### src/rtl/fetch_unit.sv
// Instruction fetch stage: holds the PC, issues memory requests and fills the IF/ID register.
// Handles stall hold, bubble drain, aligned redirects and a sticky misaligned-redirect fault.
module fetch_unit #(
   parameter logic [31:0] RESET_PC  = 32'h00000000,
   parameter logic [31:0] NOP_INSTR = 32'h00000013
) (
   input  logic        i_clk,
   input  logic        i_rst,
   output logic [31:0] o_IMemAddr,
   output logic        o_IMemReq,
   input  logic [31:0] i_IMemData,
   input  logic        i_IMemValid,
   input  logic        i_Stall,
   input  logic        i_Redirect,
   input  logic [31:0] i_RedirectPC,
   output logic [31:0] o_Instr,
   output logic [31:0] o_PC,
   output logic        o_Valid,
   output logic [6:0]  o_OPCode,
   output logic        o_Fault
);

   typedef enum logic [1:0] {
      BOOT  = 2'd0,
      RUN   = 2'd1,
      FAULT = 2'd2
   } state_t;

   state_t      state_q, state_d;
   logic [31:0] pc_q, pc_d;
   logic [31:0] instr_q, instr_d;
   logic [31:0] out_pc_q, out_pc_d;
   logic        valid_q, valid_d;
   logic        fault_q, fault_d;
   logic        req;
   logic        accept;

   // Handshake: a fetch completes in any cycle where o_IMemReq and i_IMemValid are both high.
   assign req    = (state_q == RUN) && !i_Redirect && !(valid_q && i_Stall);
   assign accept = req && i_IMemValid;

   always_ff @(posedge i_clk or posedge i_rst) begin
      if (i_rst) begin
         state_q  <= BOOT;
         pc_q     <= RESET_PC;
         instr_q  <= NOP_INSTR;
         out_pc_q <= 32'h00000000;
         valid_q  <= 1'b0;
         fault_q  <= 1'b0;
      end else begin
         state_q  <= state_d;
         pc_q     <= pc_d;
         instr_q  <= instr_d;
         out_pc_q <= out_pc_d;
         valid_q  <= valid_d;
         fault_q  <= fault_d;
      end
   end

   always_comb begin
      state_d  = state_q;
      pc_d     = pc_q;
      instr_d  = instr_q;
      out_pc_d = out_pc_q;
      valid_d  = valid_q;
      fault_d  = fault_q;
      case (state_q)
         BOOT: state_d = RUN;
         RUN: begin
            if (i_Redirect) begin
               // Redirect wins over stall and over any data returned this cycle.
               valid_d = 1'b0;
               instr_d = NOP_INSTR;
               if (i_RedirectPC[1:0] != 2'b00) begin
                  state_d  = FAULT;
                  fault_d  = 1'b1;
                  out_pc_d = i_RedirectPC;
               end else begin
                  pc_d = i_RedirectPC;
               end
            end else if (accept) begin
               instr_d  = i_IMemData;
               out_pc_d = pc_q;
               valid_d  = 1'b1;
               pc_d     = pc_q + 32'd4;
            end else if (valid_q && !i_Stall) begin
               valid_d = 1'b0;
               instr_d = NOP_INSTR;
            end
         end
         FAULT: state_d = FAULT;
         default: state_d = BOOT;
      endcase
   end

   assign o_IMemAddr = pc_q;
   assign o_IMemReq  = req;
   assign o_Instr    = instr_q;
   assign o_PC       = out_pc_q;
   assign o_Valid    = valid_q;
   assign o_OPCode   = instr_q[6:0];
   assign o_Fault    = fault_q;

endmodule

### config.mk
export PLATFORM = ihp-sg13g2
export DESIGN_NAME = fetch_unit
export DESIGN_NICKNAME = d
export VERILOG_FILES = /design/src/rtl/fetch_unit.sv
export SDC_FILE = /design/constraint.sdc
export NUM_CORES = 1
export LEC_CHECK = 0
export BUFFER_PORTS_ARGS = -buffer_cell sg13g2_buf_2
export CELL_PAD_IN_SITES_DETAIL_PLACEMENT = 1
export CELL_PAD_IN_SITES_GLOBAL_PLACEMENT = 2
export CORE_ASPECT_RATIO = 1.2
export CORE_UTILIZATION = 29
export DETAILED_ROUTE_END_ITERATION = 7
export PLACE_DENSITY_LB_ADDON = 0.05
export SLEW_MARGIN = 20
export SYNTH_ARGS = -nofsm -noshare
export SYNTH_HDL_FRONTEND = slang
export SYNTH_SLANG_ARGS = --single-unit
### constraint.sdc
create_clock -name i_clk -period 2.35 [get_ports i_clk]
set_clock_uncertainty 0.15 [all_clocks]
set_input_delay 0.3525 -clock i_clk [delete_from_list [all_inputs] [get_ports i_clk]]
set_output_delay 0.3525 -clock i_clk [all_outputs]
set_load 0.1 [all_outputs]
Word level (Yosys, flattened, before mapping)
Cells that the tools add are included.
{"block": "op_classes", "n_eq_ne": 6, "n_mux": 15, "add_sub_neg": 1, "n_reduce_logical": 17}
{"op": "2-to-1 mux 32 bit", "count": 9}
{"op": "adder 32 x 3 -> 32 bit (second input constant)", "count": 1}
{"op": "AND reduction 3 bit", "count": 3}
{"op": "case mux 2 bit (3 select lines)", "count": 1}
{"op": "logical AND 1 bit", "count": 5}
{"op": "2-to-1 mux 2 bit", "count": 2}
{"op": "!= test 2 x 1 -> 1 bit (second input constant)", "count": 2}
{"op": "!= test 2 bit (second input constant)", "count": 2}
{"op": "AND reduction 2 bit", "count": 2}
{"op": "nonzero test 2 bit", "count": 2}
{"op": "zero test 1 bit", "count": 3}
{"op": "2-to-1 mux 1 bit", "count": 3}
{"op": "nonzero test 3 bit", "count": 1}
{"op": "equality test 2 x 1 -> 1 bit (second input constant)", "count": 1}
{"op": "equality test 2 bit (second input constant)", "count": 1}
{"op": "zero test 2 bit", "count": 1}
{"block": "word_totals", "output_inout_bits": 106, "in_bits": 69, "register_bits": 100}

Logic depth before layout (Yosys ltp)
Gate-level depths: netlist of run 1.
{"block": "logic_depth", "ltp_word": 6, "mapped_depth": 8}

Least setup slack after synthesis of run 1
OpenSTA, ideal clock, no wires.
{"block": "synth_path", "path_type": "reg-to-reg", "start": "register pc_q[5] (netlist: o_IMemAddr[5])", "end": "register pc_q[28] (netlist: o_IMemAddr[28])", "path_stages_with_launch": 9, "setup_ns": 0.138, "arrival_time_ns": 1.535, "path_slack_ns": 0.527, "path_buffers": 3, "path_cell_list": "dfrbpq_1 buf_8 nand4_1 buf_4 nor4_2 and2_1 buf_8 mux2_1 a221oi_1"}
{"block": "synth_between", "elab_chain_len": 3}
{"element": "start: declaration", "line_no": "30", "rtl": "logic [31:0] pc_q, pc_d;"}
{"element": "start signal: assignment", "line_no": "52", "rtl": "pc_q <= pc_d;"}
{"element": "adder 32 x 3 -> 32 bit", "line_no": "85", "rtl": "pc_d = pc_q + 32'd4;"}
{"element": "2-to-1 mux 32 bit", "line_no": "81", "rtl": "end else if (accept) begin"}
{"element": "2-to-1 mux 32 bit", "line_no": "70", "rtl": "if (i_Redirect) begin"}
No other way between the ends. The select of a mux whose other input is x is not followed.
A chain may end at the register's enable or synchronous reset.

Worst setup path in the final report of run 1
{"block": "layout_path", "start": "register pc_q[7] (netlist: o_IMemAddr[7])", "end": "register pc_q[28] (netlist: o_IMemAddr[28])"}
The elaborated chain is that of the path after synthesis.

==> results of run 1 <==
cell families after synthesis:
family                 Yosys count  share of synthesized area, %
AOI/OAI and AO/OA              165                          17.1
buffers and inverters          103                          8.61
DFF                            100                          52.6
muxes                            3                         0.584
and+or+nand+nor                227                          21.1
worst paths after layout:
| path | cells after the start | end | slack (ns) |
|---|---|---|---|
| min in group asynchronous | 3 | o_PC[30] | 0.31 |
| worst min register to register | 2 | o_Instr[27] | 0.14 |
| max in group asynchronous | 5 | o_Instr[17] | 1.24 |
| worst max register to register | 5 | o_IMemAddr[28] | 0.50 |
| worst min-delay path | 3 | o_Instr[5] | 0.07 |
| worst max-delay path | 5 | o_IMemAddr[28] | 0.50 |
worst max-delay path: stages (launching register included):
cell and delay, ns:
dfrbpq_1 0.27, nand4_1 0.34, nor4_2 0.38, and2_1 0.27
mux2_1 0.20, a221oi_1 0.09
metal layers:
layer / share of wire [%] / vias to the layer above / GRT usage [%]
Metal4: 1.5 / 0 / 0.264
Metal3: 47 / 56 / 12.3
Metal5: 0 / - / 0
Metal2: 52 / 2256 / 17.7
Metal1: - / 2566 / -
layout make-up:
class,instances,area [um^2],area share [%]
Clock inverter,12,65.3,0.554
Multi-Input combinational cell,395,3620,30.7
Inverter,47,258,2.18
Timing Repair Buffer,253,2210,18.7
Sequential cell,100,4900,41.5
Clock buffer,17,749,6.35
flip-flops by register name (all words and copies together) (netlist names):
register,count
o_Valid,1
o_PC,32
state_q,2
o_Instr,32
o_Fault,1
o_IMemAddr,32
through the flow:
| stage | setup slack, ns | total power, W | cell area [um^2] |
|---|---|---|---|
| floorplan | 0.527 | 0.00723 | 9320 |
| global placement | 0.507 | 0.00821 | 10900 |
| detailed placement | 0.437 | 0.00825 | 10900 |
| CTS | 0.433 | 0.00985 | 11700 |
| global route | 0.264 | 0.0102 | 11800 |
| finish | 0.497 | 0.00975 | 11800 |
power groups by stage:
stage,Clock (W),Combinational (W),Sequential (W)
after floorplan,0,0.00129,0.00593
after global placement,0,0.00451,0.00370
after detailed placement,0,0.00454,0.00371
after CTS,0.00161,0.00454,0.00370
after global routing,0.00167,0.00474,0.00377
final,0.00157,0.00449,0.00368
layout by cell type (no fill, tap or decap):
| cell type | instances |
|---|---|
| buf_1 | 65 |
| a21oi_1 | 80 |
| dlygate4sd3_1 | 3 |
| inv_1 | 58 |
| nand2b_1 | 6 |
| nor2b_1 | 6 |
| dfrbpq_1 | 100 |
| nor3_2 | 1 |
| buf_8 | 1 |
| nand4_1 | 12 |
| nor2_1 | 65 |
| buf_4 | 2 |
| nand3b_1 | 1 |
| mux2_1 | 3 |
| buf_16 | 16 |
| nand2_1 | 49 |
| o21ai_1 | 57 |
| a22oi_1 | 12 |
| nor2_2 | 1 |
| nor3_1 | 11 |
| and3_1 | 4 |
| a221oi_1 | 10 |
| nand3_1 | 15 |
| or2_1 | 5 |
| buf_2 | 183 |
| a21o_1 | 6 |
| nor4_1 | 14 |
| nor4_2 | 1 |
| and4_1 | 2 |
| or4_1 | 3 |
| and2_1 | 31 |
| inv_2 | 1 |
==> summary.md, run 1 <==
| Metric | Value |
|---|---|
| Hpwl dp | `20,800 um` |
| Row Count | `51` |
| Yosys cell types | `29` |
| Top-area cell type share of the netlist area | `52.6%` |
| Worst-path fanout max | `8` |
| Post-layout util | `37.5%` |
| DR vias | `4,878` |
| Hold_buf cts | `0` |
| CP required | `2.35 ns` |
| Bufs on Longest Clock Path | `2` |
| Post-cts resize count | `0` |
| Share of cells above drive strength 1 | `25.0%` |
| Warnings, synthesis | `1` |
| Clk pwr share | `16.1%` |
| Most frequent cells after synthesis | `100 x dfrbpq_1, 80 x a21oi_1, 65 x nor2_1` |
| Antenna viol nets, final | `0` |
| Sequential area share after synthesis | `52.6%` |
| Buffers added on ports | `174` |
| Hold_sp | `i_IMemData[5]` |
| Chip width | `199 um` |
| Cells after DPL | `792` |
| DR WL Metal3 | `12,100 um` |
| Max cap viols | `0` |
| Postcts setup bufs | `0` |
| Minimum clock period | `1.85 ns` |
| I/O pins | `175` |
| Fillers | `2,281` |
| Reg clk slew, reported paths | `0.03 ns` |
| Syn avg cell area | `15.6 um^2` |
| R2r startpoint | `o_IMemAddr[7]` |
| Fmax achieved | `540 MHz` |
| Net Count, Synth | `667` |
| Worst-Margin Slew | `0.465 ns` |
| Status | `finished with violations` |
| Max-fanout violation count | `1` |
| TNS Setup | `0 ns` |
| Register bit total from synthesis | `100` |
| # H-tree levels | `4` |
| Worst hold slack | `0.0722 ns` |
| Tcrit/Tclk final | `78.9%` |
| Final WL | `25,700 um` |
| Drt first pass iters | `4` |
| Synthesized cell area | `9320 um^2` |
| Clock tree sinks | `100` |
| Post-DR wirelength/cell | `31.2 um` |
| CTS tree | `done` |
| Tap cells | `0` |
| LEAKAGE | `1220 nW` |
| Initial antenna violation count | `0` |
| NetSw | `0.00454 W` |
| Layout Nets | `883` |
| Hold Path Class | `input port to register` |
| CP Launch Point | `o_IMemAddr[7]` |
| Aggregate global routing overflow | `0` |
| # setup viols final | `0` |
| Cell Int Power | `0.00521 W` |
| Die area | `46,000 um^2` |
| Hold Fails Final Rpt | `0` |
| Failing checks | `fanout limit` |
| Worst Setup End Kind | `register` |
| DRT Metal2 WL | `13,300 um` |
| Unrepaired setup endpoints after global routing | `false` |
| Die H | `231 um` |
| Cell taking the most area after synthesis | `dfrbpq_1` |
| Power per Cell Area | `826 nW/um^2` |
| Vias in the first global route | `5,422` |
| GR Util All Layers | `7.45%` |
| Routed Metal4 length | `391 um` |
| Ys flop type | `dfrbpq_1` |
| Sequential Power Share | `37.8%` |
| Residual DRC | `0` |
| Max VDD drop | `19.9 mV` |
| Worst-Skew Late Latency | `0.30 ns` |
| Fin cells | `824` |
| Clk root buf | `buf_8` |
| CTS Buf Count | `17` |
| Most numerous cell in the Yosys netlist | `dfrbpq_1` |
| Max-slew headroom | `81.4%` |
| CP Launch Type | `register` |
| Core box area | `31,500 um^2` |
| Switching share of power | `46.6%` |
| Vias per inst | `5.92` |
| Logic pwr share | `46.1%` |
| P&R area growth vs syn | `26.6%` |
| Ant diodes | `0` |
| First-pass GRT wire length | `39,000 um` |
| Starting Density | `29.6%` |
| Worst EP arrival | `1.86 ns` |
| Initial drt markers | `205` |
| Cells after synthesis | `598` |
| Largest net degree at the start of global routing | `17` |
| Synth area leaders | `dfrbpq_1 53%, a21oi_1 7.8%, o21ai_1 5.6%, nor2_1 5.1%, nand2_1 3.8%` |
| Slew Limit Fails | `0` |
| Setup CP Type | `register to register` |
| Routability cong. | `0.513` |
(Power assumes the default switching activity.)
==> inputs of run 2 (changes only) <==
--- a/config.mk
+++ b/config.mk
@@ -5,11 +5,12 @@
 export SDC_FILE = /design/constraint.sdc
 export NUM_CORES = 1
 export LEC_CHECK = 0
+export ABC_AREA = 1
 export BUFFER_PORTS_ARGS = -buffer_cell sg13g2_buf_2
 export CELL_PAD_IN_SITES_DETAIL_PLACEMENT = 1
 export CELL_PAD_IN_SITES_GLOBAL_PLACEMENT = 2
 export CORE_ASPECT_RATIO = 1.2
-export CORE_UTILIZATION = 29
+export CORE_UTILIZATION = 32
 export DETAILED_ROUTE_END_ITERATION = 7
 export PLACE_DENSITY_LB_ADDON = 0.05
 export SLEW_MARGIN = 20
==> constraint.sdc (replaced) <==
create_clock -name i_clk -period 1.89 [get_ports i_clk]
set_clock_uncertainty 0.15 [all_clocks]
set_input_delay 0.2835 -clock i_clk [delete_from_list [all_inputs] [get_ports i_clk]]
set_output_delay 0.2835 -clock i_clk [all_outputs]
set_load 0.1 [all_outputs]
==> run 2 against run 1 <==
Net effect: the run ends with fanout limit, setup timing unresolved; clock power rose by 24%; count of clock-buffer cells in the layout did not move; critical endpoint is now o_IMemAddr[30]; hold slack got worse by 0.049 ns; sequential power rose by 21%; cell count rose by 3.4%; critical path type unchanged; utilization rose by 8.3 points; synthesized cell count fell by 6.0%; combinational power rose by 23%; final area rose by 4.2%; register-to-register slack got worse by 0.64 ns; non-clock buffer count rose by 41.
==> summary.md, run 2 <==
| Metric | Value |
|---|---|
| Chip width | `187 um` |
| Fmax achieved | `492 MHz` |
| Bufs on Longest Clock Path | `2` |
| CTS tree | `done` |
| Fillers | `1,897` |
| Largest net degree at the start of global routing | `17` |
| Ant diodes | `0` |
| Failing checks | `fanout limit, setup timing` |
| Ys flop type | `dfrbpq_1` |
| Minimum clock period | `2.03 ns` |
| Tcrit/Tclk final | `108%` |
| DR WL Metal3 | `10,400 um` |
| Final WS setup | `-0.143 ns` |
| Buffers added on ports | `174` |
| Final WL | `23,500 um` |
| LEAKAGE | `916 nW` |
| Dpl ws | `-0.156 ns` |
| Clock tree sinks | `100` |
| Residual DRC | `0` |
| Antenna viol nets, final | `0` |
| Sequential area share after synthesis | `55.4%` |
| Status | `finished with violations` |
| Reg clk slew, reported paths | `0.03 ns` |
| Vias per inst | `5.47` |
| Max-slew headroom | `89.7%` |
| # H-tree levels | `4` |
| P&R area growth vs syn | `39.0%` |
| Hpwl dp | `18,800 um` |
| NetSw | `0.00533 W` |
| Max VDD drop | `10.7 mV` |
| Synthesized cell area | `8850 um^2` |
| Worst hold slack | `0.0232 ns` |
| Switching share of power | `44.6%` |
| Worst-Skew Late Latency | `0.30 ns` |
| Drt first pass iters | `4` |
| Warnings, synthesis | `1` |
| GR Util All Layers | `7.83%` |
| Cell taking the most area after synthesis | `dfrbpq_1` |
| Register bit total from synthesis | `100` |
| Unrepaired setup endpoints after global routing | `true` |
| Most frequent cells after synthesis | `100 x dfrbpq_1, 99 x nand2_1, 84 x inv_1` |
| Slew Limit Fails | `0` |
| I/O pins | `175` |
| Row Count | `47` |
| Layout Nets | `911` |
| DRT Metal2 WL | `12,800 um` |
| Vias in the first global route | `5,215` |
| Core box area | `26,900 um^2` |
| CTS Buf Count | `17` |
| Yosys cell types | `24` |
| Most common cell after layout, fill and taps aside | `buf_2` |
| Cells after synthesis | `562` |
| Worst-Margin Slew | `0.259 ns` |
| # setup viols final | `9` |
| Most numerous cell in the Yosys netlist | `dfrbpq_1` |
| Share of cells above drive strength 1 | `27.3%` |
| Worst-path fanout max | `5` |
| Setup CP Type | `register to register` |
| Post-layout util | `45.8%` |
| Max-fanout violation count | `1` |
| Aggregate global routing overflow | `0` |
| Multi-input logic area | `3270 um^2` |
| Register Area | `4900 um^2` |
| Power per Cell Area | `970 nW/um^2` |
| Worst Setup End Kind | `register` |
| Most frequent cells in the layout | `185 x buf_2, 100 x dfrbpq_1, 96 x nand2_1` |
| Starting Density | `32.9%` |
| Net Count, Synth | `631` |
| Clk root buf | `buf_8` |
| DR vias | `4,662` |
| Die area | `40,600 um^2` |
| Routed Metal4 length | `170 um` |
| Tap cells | `0` |
| Routability cong. | `0.527` |
| Hold Path Class | `input port to register` |
| Die H | `217 um` |
| Top-area cell type share of the netlist area | `55.4%` |
| Synth area leaders | `dfrbpq_1 55%, nand2_1 8.1%, o21ai_1 7.1%, mux2_1 5.3%, inv_1 5.2%` |
| CP Launch Type | `register` |
| Cell Int Power | `0.00661 W` |
| CP required | `1.93 ns` |
| Max cap viols | `0` |
| Initial antenna violation count | `0` |
| Syn avg cell area | `15.7 um^2` |
| First-pass GRT wire length | `36,200 um` |
| Post-DR wirelength/cell | `27.5 um` |
| Initial drt markers | `172` |
| Logic pwr share | `46.2%` |
| Sequential Power Share | `37.4%` |
| Worst EP arrival | `2.07 ns` |
| Clk pwr share | `16.4%` |
| Hold Fails Final Rpt | `0` |
[run 2: cell count changes after synthesis, moves of 12 or more]
cell	previous run	this run
and2_1	31	2
mux2_1	3	26
nand2_1	49	99
nor4_1	14	0
nor2_1	65	34
a21oi_1	80	33
inv_1	47	84
o21ai_1	57	69
[run 2: logic make-up after synthesis]
logic type / synth area share [%]
AND/OR/NAND/NOR: 17.5
AO/OA/AOI/OAI: 13.3
buffers and inverters: 8.24
flip-flops: 55.4
multiplexers: 5.56
[run 2: area by class of cell]
cell class                 count  area share, %
timing repair buffer         294           23.0
inverter                      86           4.01
clock buffer                  17           6.09
multi-input combinational    343           26.6
sequential                   100           39.8
clock inverter                12          0.531
[run 2: critical path: stages, from the launching register on]
cell and delay (ns):
dfrbpq_1 0.19, nand3_1 0.10, nor2_2 0.07, nand4_1 0.11, buf_2 0.12, nor3_2 0.10, nand4_1 0.15, nor3_2 0.11
nand3_1 0.13, nor3_2 0.10, nand3_1 0.15, nor3_2 0.12, buf_8 0.11, nand3_1 0.08, nand2_1 0.07, nor2b_2 0.04
nor2_2 0.04
[run 2: worst paths after layout]
kind,start,endpoint,slack (ns),depth (start not counted)
setup reg to reg,o_IMemAddr[9],o_IMemAddr[30],-0.14,16
max in group asynchronous,i_rst,o_PC[28],0.96,4
hold reg to reg,state_q[1],state_q[0],0.13,1
setup / recovery,o_IMemAddr[9],o_IMemAddr[30],-0.14,16
min in group asynchronous,i_rst,o_Instr[29],0.28,3
hold / removal,i_IMemData[10],o_Instr[10],0.02,3
[run 2: power by group through the flow]
stage | combinational (W) | clock (W) | sequential (W)
detailed placement | 0.00551 | 0 | 0.00450
global route | 0.00579 | 0.00209 | 0.00455
floorplan | 0.00133 | 0 | 0.00737
finish | 0.00552 | 0.00195 | 0.00447
global placement | 0.00546 | 0 | 0.00449
CTS | 0.00556 | 0.00200 | 0.00448
[run 2: per-layer routing]
metal | share of wire, % | global-route usage, %
Metal3 | 45 | 12.5
Metal2 | 55 | 19.2
Metal4 | 0.72 | 0.0852
Metal5 | 0 | 0
[run 2: repair_timing]
action	4_1_cts	5_1_grt
gates resized for setup	3	12
gates cloned	0	0
hold endpoints to repair	30	0
pin swaps	6	10
endpoints found under the setup margin	9	23
hold buffers	30	0
setup buffers	7	3
[run 2: through the flow]
step / total power, W / instance area (um^2) / instances / TNS [ns]
floorplan: 0.00870 / 8870 / 562 / -4.76
global placement: 0.00994 / 10900 / 787 / -0.421
detailed placement: 0.0100 / 10900 / 787 / -0.860
CTS: 0.0120 / 12300 / 852 / -0.548
global route: 0.0124 / 12300 / 852 / -3.26
finish: 0.0119 / 12300 / 852 / -0.726
==> inputs of run 3 (changes only) <==
--- a/config.mk
+++ b/config.mk
@@ -6,12 +6,14 @@
 export NUM_CORES = 1
 export LEC_CHECK = 0
 export ABC_AREA = 1
-export BUFFER_PORTS_ARGS = -buffer_cell sg13g2_buf_2
+export BUFFER_PORTS_ARGS = -buffer_cell sg13g2_buf_4
 export CELL_PAD_IN_SITES_DETAIL_PLACEMENT = 1
 export CELL_PAD_IN_SITES_GLOBAL_PLACEMENT = 2
 export CORE_ASPECT_RATIO = 1.2
+export CORE_MARGIN = 20
 export CORE_UTILIZATION = 32
 export DETAILED_ROUTE_END_ITERATION = 7
+export GPL_TIMING_DRIVEN = 0
 export PLACE_DENSITY_LB_ADDON = 0.05
 export SLEW_MARGIN = 20
 export SYNTH_ARGS = -nofsm -noshare
==> run 3 against run 2 <==
Net effect: the run still ends with fanout limit, setup timing unresolved; global-route usage increased by 0.89 points; cell count increased by 1.1%; maximum frequency decreased by 6.1%; highest routed layer unchanged; largest power group unchanged; die area increased by 5.0%.
==> summary.md, run 3 (synthesized netlist as in run 2, its figures left out) <==
| Metric | Value |
|---|---|
| Slew Limit Fails | `0` |
| Slowest cell on the critical path | `dfrbpq_2` |
| Power per Cell Area | `939 nW/um^2` |
| Max cap viols | `0` |
| Status | `finished with violations` |
| Failing checks | `fanout limit, setup timing` |
| Buffers added on ports | `173` |
| Fin cells | `861` |
| Antenna viol nets, final | `0` |
| Worst-Margin Slew | `0.266 ns` |
| CP Launch Type | `register` |
| Minimum clock period | `2.17 ns` |
| Worst hold slack | `0.0162 ns` |
| Core box area | `26,900 um^2` |
| Aggregate global routing overflow | `0` |
| CP required | `1.92 ns` |
| Worst-Skew Late Latency | `0.30 ns` |
| Reg clk slew, reported paths | `0.03 ns` |
| Unrepaired setup endpoints after global routing | `true` |
| Final Cell Area | `13,300 um^2` |
| Residual DRC | `0` |
| P&R area growth vs syn | `50.6%` |
| Clock tree sinks | `100` |
| R2R depth | `16` |
| Most numerous cell on the critical path | `nor3_2` |
| Initial antenna violation count | `0` |
| Drt first pass iters | `4` |
| Worst-path fanout max | `5` |
| Cells after DPL | `778` |
| # setup viols final | `10` |
| Max-fanout violation count | `1` |
| R2r startpoint | `o_IMemAddr[2]` |
| Initial drt markers | `192` |
| CP Launch Point | `o_IMemAddr[2]` |
| GR Util All Layers | `8.71%` |
| Layout Nets | `920` |
| Hold Fails Final Rpt | `0` |
| Most frequent cells in the layout | `178 x buf_4, 96 x nand2_1, 95 x dfrbpq_1` |
| Largest net degree at the start of global routing | `17` |
| Hpwl dp | `21,000 um` |
| Vias per inst | `5.54` |
| DR vias | `4,772` |
| Hold Path Class | `input port to register` |
| Share of cells above drive strength 1 | `29.0%` |
| Die H | `222 um` |
| Fmax achieved | `462 MHz` |
| FF-to-FF setup slack | `-0.28 ns` |
| CTS tree | `done` |
| Total power | `0.0125 W` |
| Routability cong. | `0.536` |
| Row Count | `47` |
| Most common cell after layout, fill and taps aside | `buf_4` |
| Worst path max stage delay | `0.22 ns` |
| Die area | `42,600 um^2` |
| Vias in the first global route | `5,460` |
| CP Buf/Inv Count | `2` |
| Post-DR wirelength/cell | `31.5 um` |
| Tcrit/Tclk final | `115%` |
| Critical Path Stages | `16` |
| First-pass GRT wire length | `40,800 um` |
| Bufs on Longest Clock Path | `2` |
| Ant diodes | `0` |
| Max-slew headroom | `89.4%` |
| CTS Buf Count | `17` |
| Worst EP arrival | `2.20 ns` |
| Final WS setup | `-0.275 ns` |
| DRT Metal2 WL | `14,600 um` |
| DP Area | `11,700 um^2` |
| Routed Metal4 length | `183 um` |
| Chip width | `192 um` |
| Clk root buf | `buf_8` |
| LEAKAGE | `875 nW` |
| Fillers | `1,829` |
| Crit path capture | `o_IMemAddr[30]` |
| Final WL | `27,100 um` |
| Starting Density | `32.9%` |
| I/O pins | `175` |
| DR WL Metal3 | `12,300 um` |
| Critical path's top delay family | `simple AND/OR/NAND/NOR gates` |
| Tap cells | `0` |
| Setup CP Type | `register to register` |
| Max VDD drop | `6.90 mV` |
| # H-tree levels | `4` |
| CP cell instances | `nand2_2, nor2_2, nand4_1, buf_2, nor3_2, nand4_1, nor3_2, nand3_1, nor3_2, nand3_1, nor3_2, buf_8, nand3_1, nand2_1, nor2b_2, nor2_2` |
| Worst Setup End Kind | `register` |
| Reg-to-reg critical path endpoint | `o_IMemAddr[30]` |
[run 3: changes by cell type in the layout (fill, tap and decap cells not counted), moves of 5 or more]
cell,before,now
dfrbpq_2,0,5
buf_4,4,178
buf_2,185,17
dfrbpq_1,100,95
[run 3: area by class of cell]
class / count / area [um^2] / share of cell area [%]
sequential: 100 / 4910 / 36.8
timing repair buffer: 271 / 3580 / 26.9
buffer: 32 / 247 / 1.85
multi-input combinational: 343 / 3280 / 24.6
clock buffer: 17 / 749 / 5.62
clock inverter: 12 / 65.3 / 0.490
inverter: 86 / 494 / 3.70
[run 3: worst min path at each step]
stage	start	to	depth (start not counted)
global placement	state_q[1]	state_q[0]	1
detailed placement	state_q[1]	state_q[0]	1
finish	i_IMemData[13]	o_Instr[13]	3
floorplan	state_q[1]	state_q[0]	1
CTS	i_IMemData[13]	o_Instr[13]	3
global route	i_IMemData[13]	o_Instr[13]	3
[run 3: metal layers]
layer   up-vias  global-route usage (%)  share of wire, %
Metal1     2499                       -                 -
Metal2     2248                    22.2                54
Metal3       25                    13.6                45
Metal4        0                   0.106              0.68
Metal5        -                       0                 0
[run 3: power by group]
group          internal (W)  switching (W)
Sequential          0.00412       0.000404
Combinational       0.00166        0.00436
Clock               0.00129       0.000686
[run 3: what timing repair did]
action,4_1_cts,5_1_grt
setup buffers,60,9
endpoints found under the hold margin,30,0
hold buffers,30,0
endpoints found under the setup margin,36,53
resized for setup,22,20
pin swaps,23,23
[run 3: tightest hold or removal path, stage by stage]
cell,delay (ns)
buf_4,0.06
nand2_1,0.04
o21ai_1,0.05
[run 3: metrics by stage]
step	TNS (ns)	worst slack, ns	utilization (%)
floorplan	-4.76	-0.538	-
global placement	-19.72	-0.695	42.4
detailed placement	-26.50	-0.763	43.5
CTS	-3.99	-0.371	49.7
global route	-3.78	-0.445	49.6
finish	-1.79	-0.275	49.6
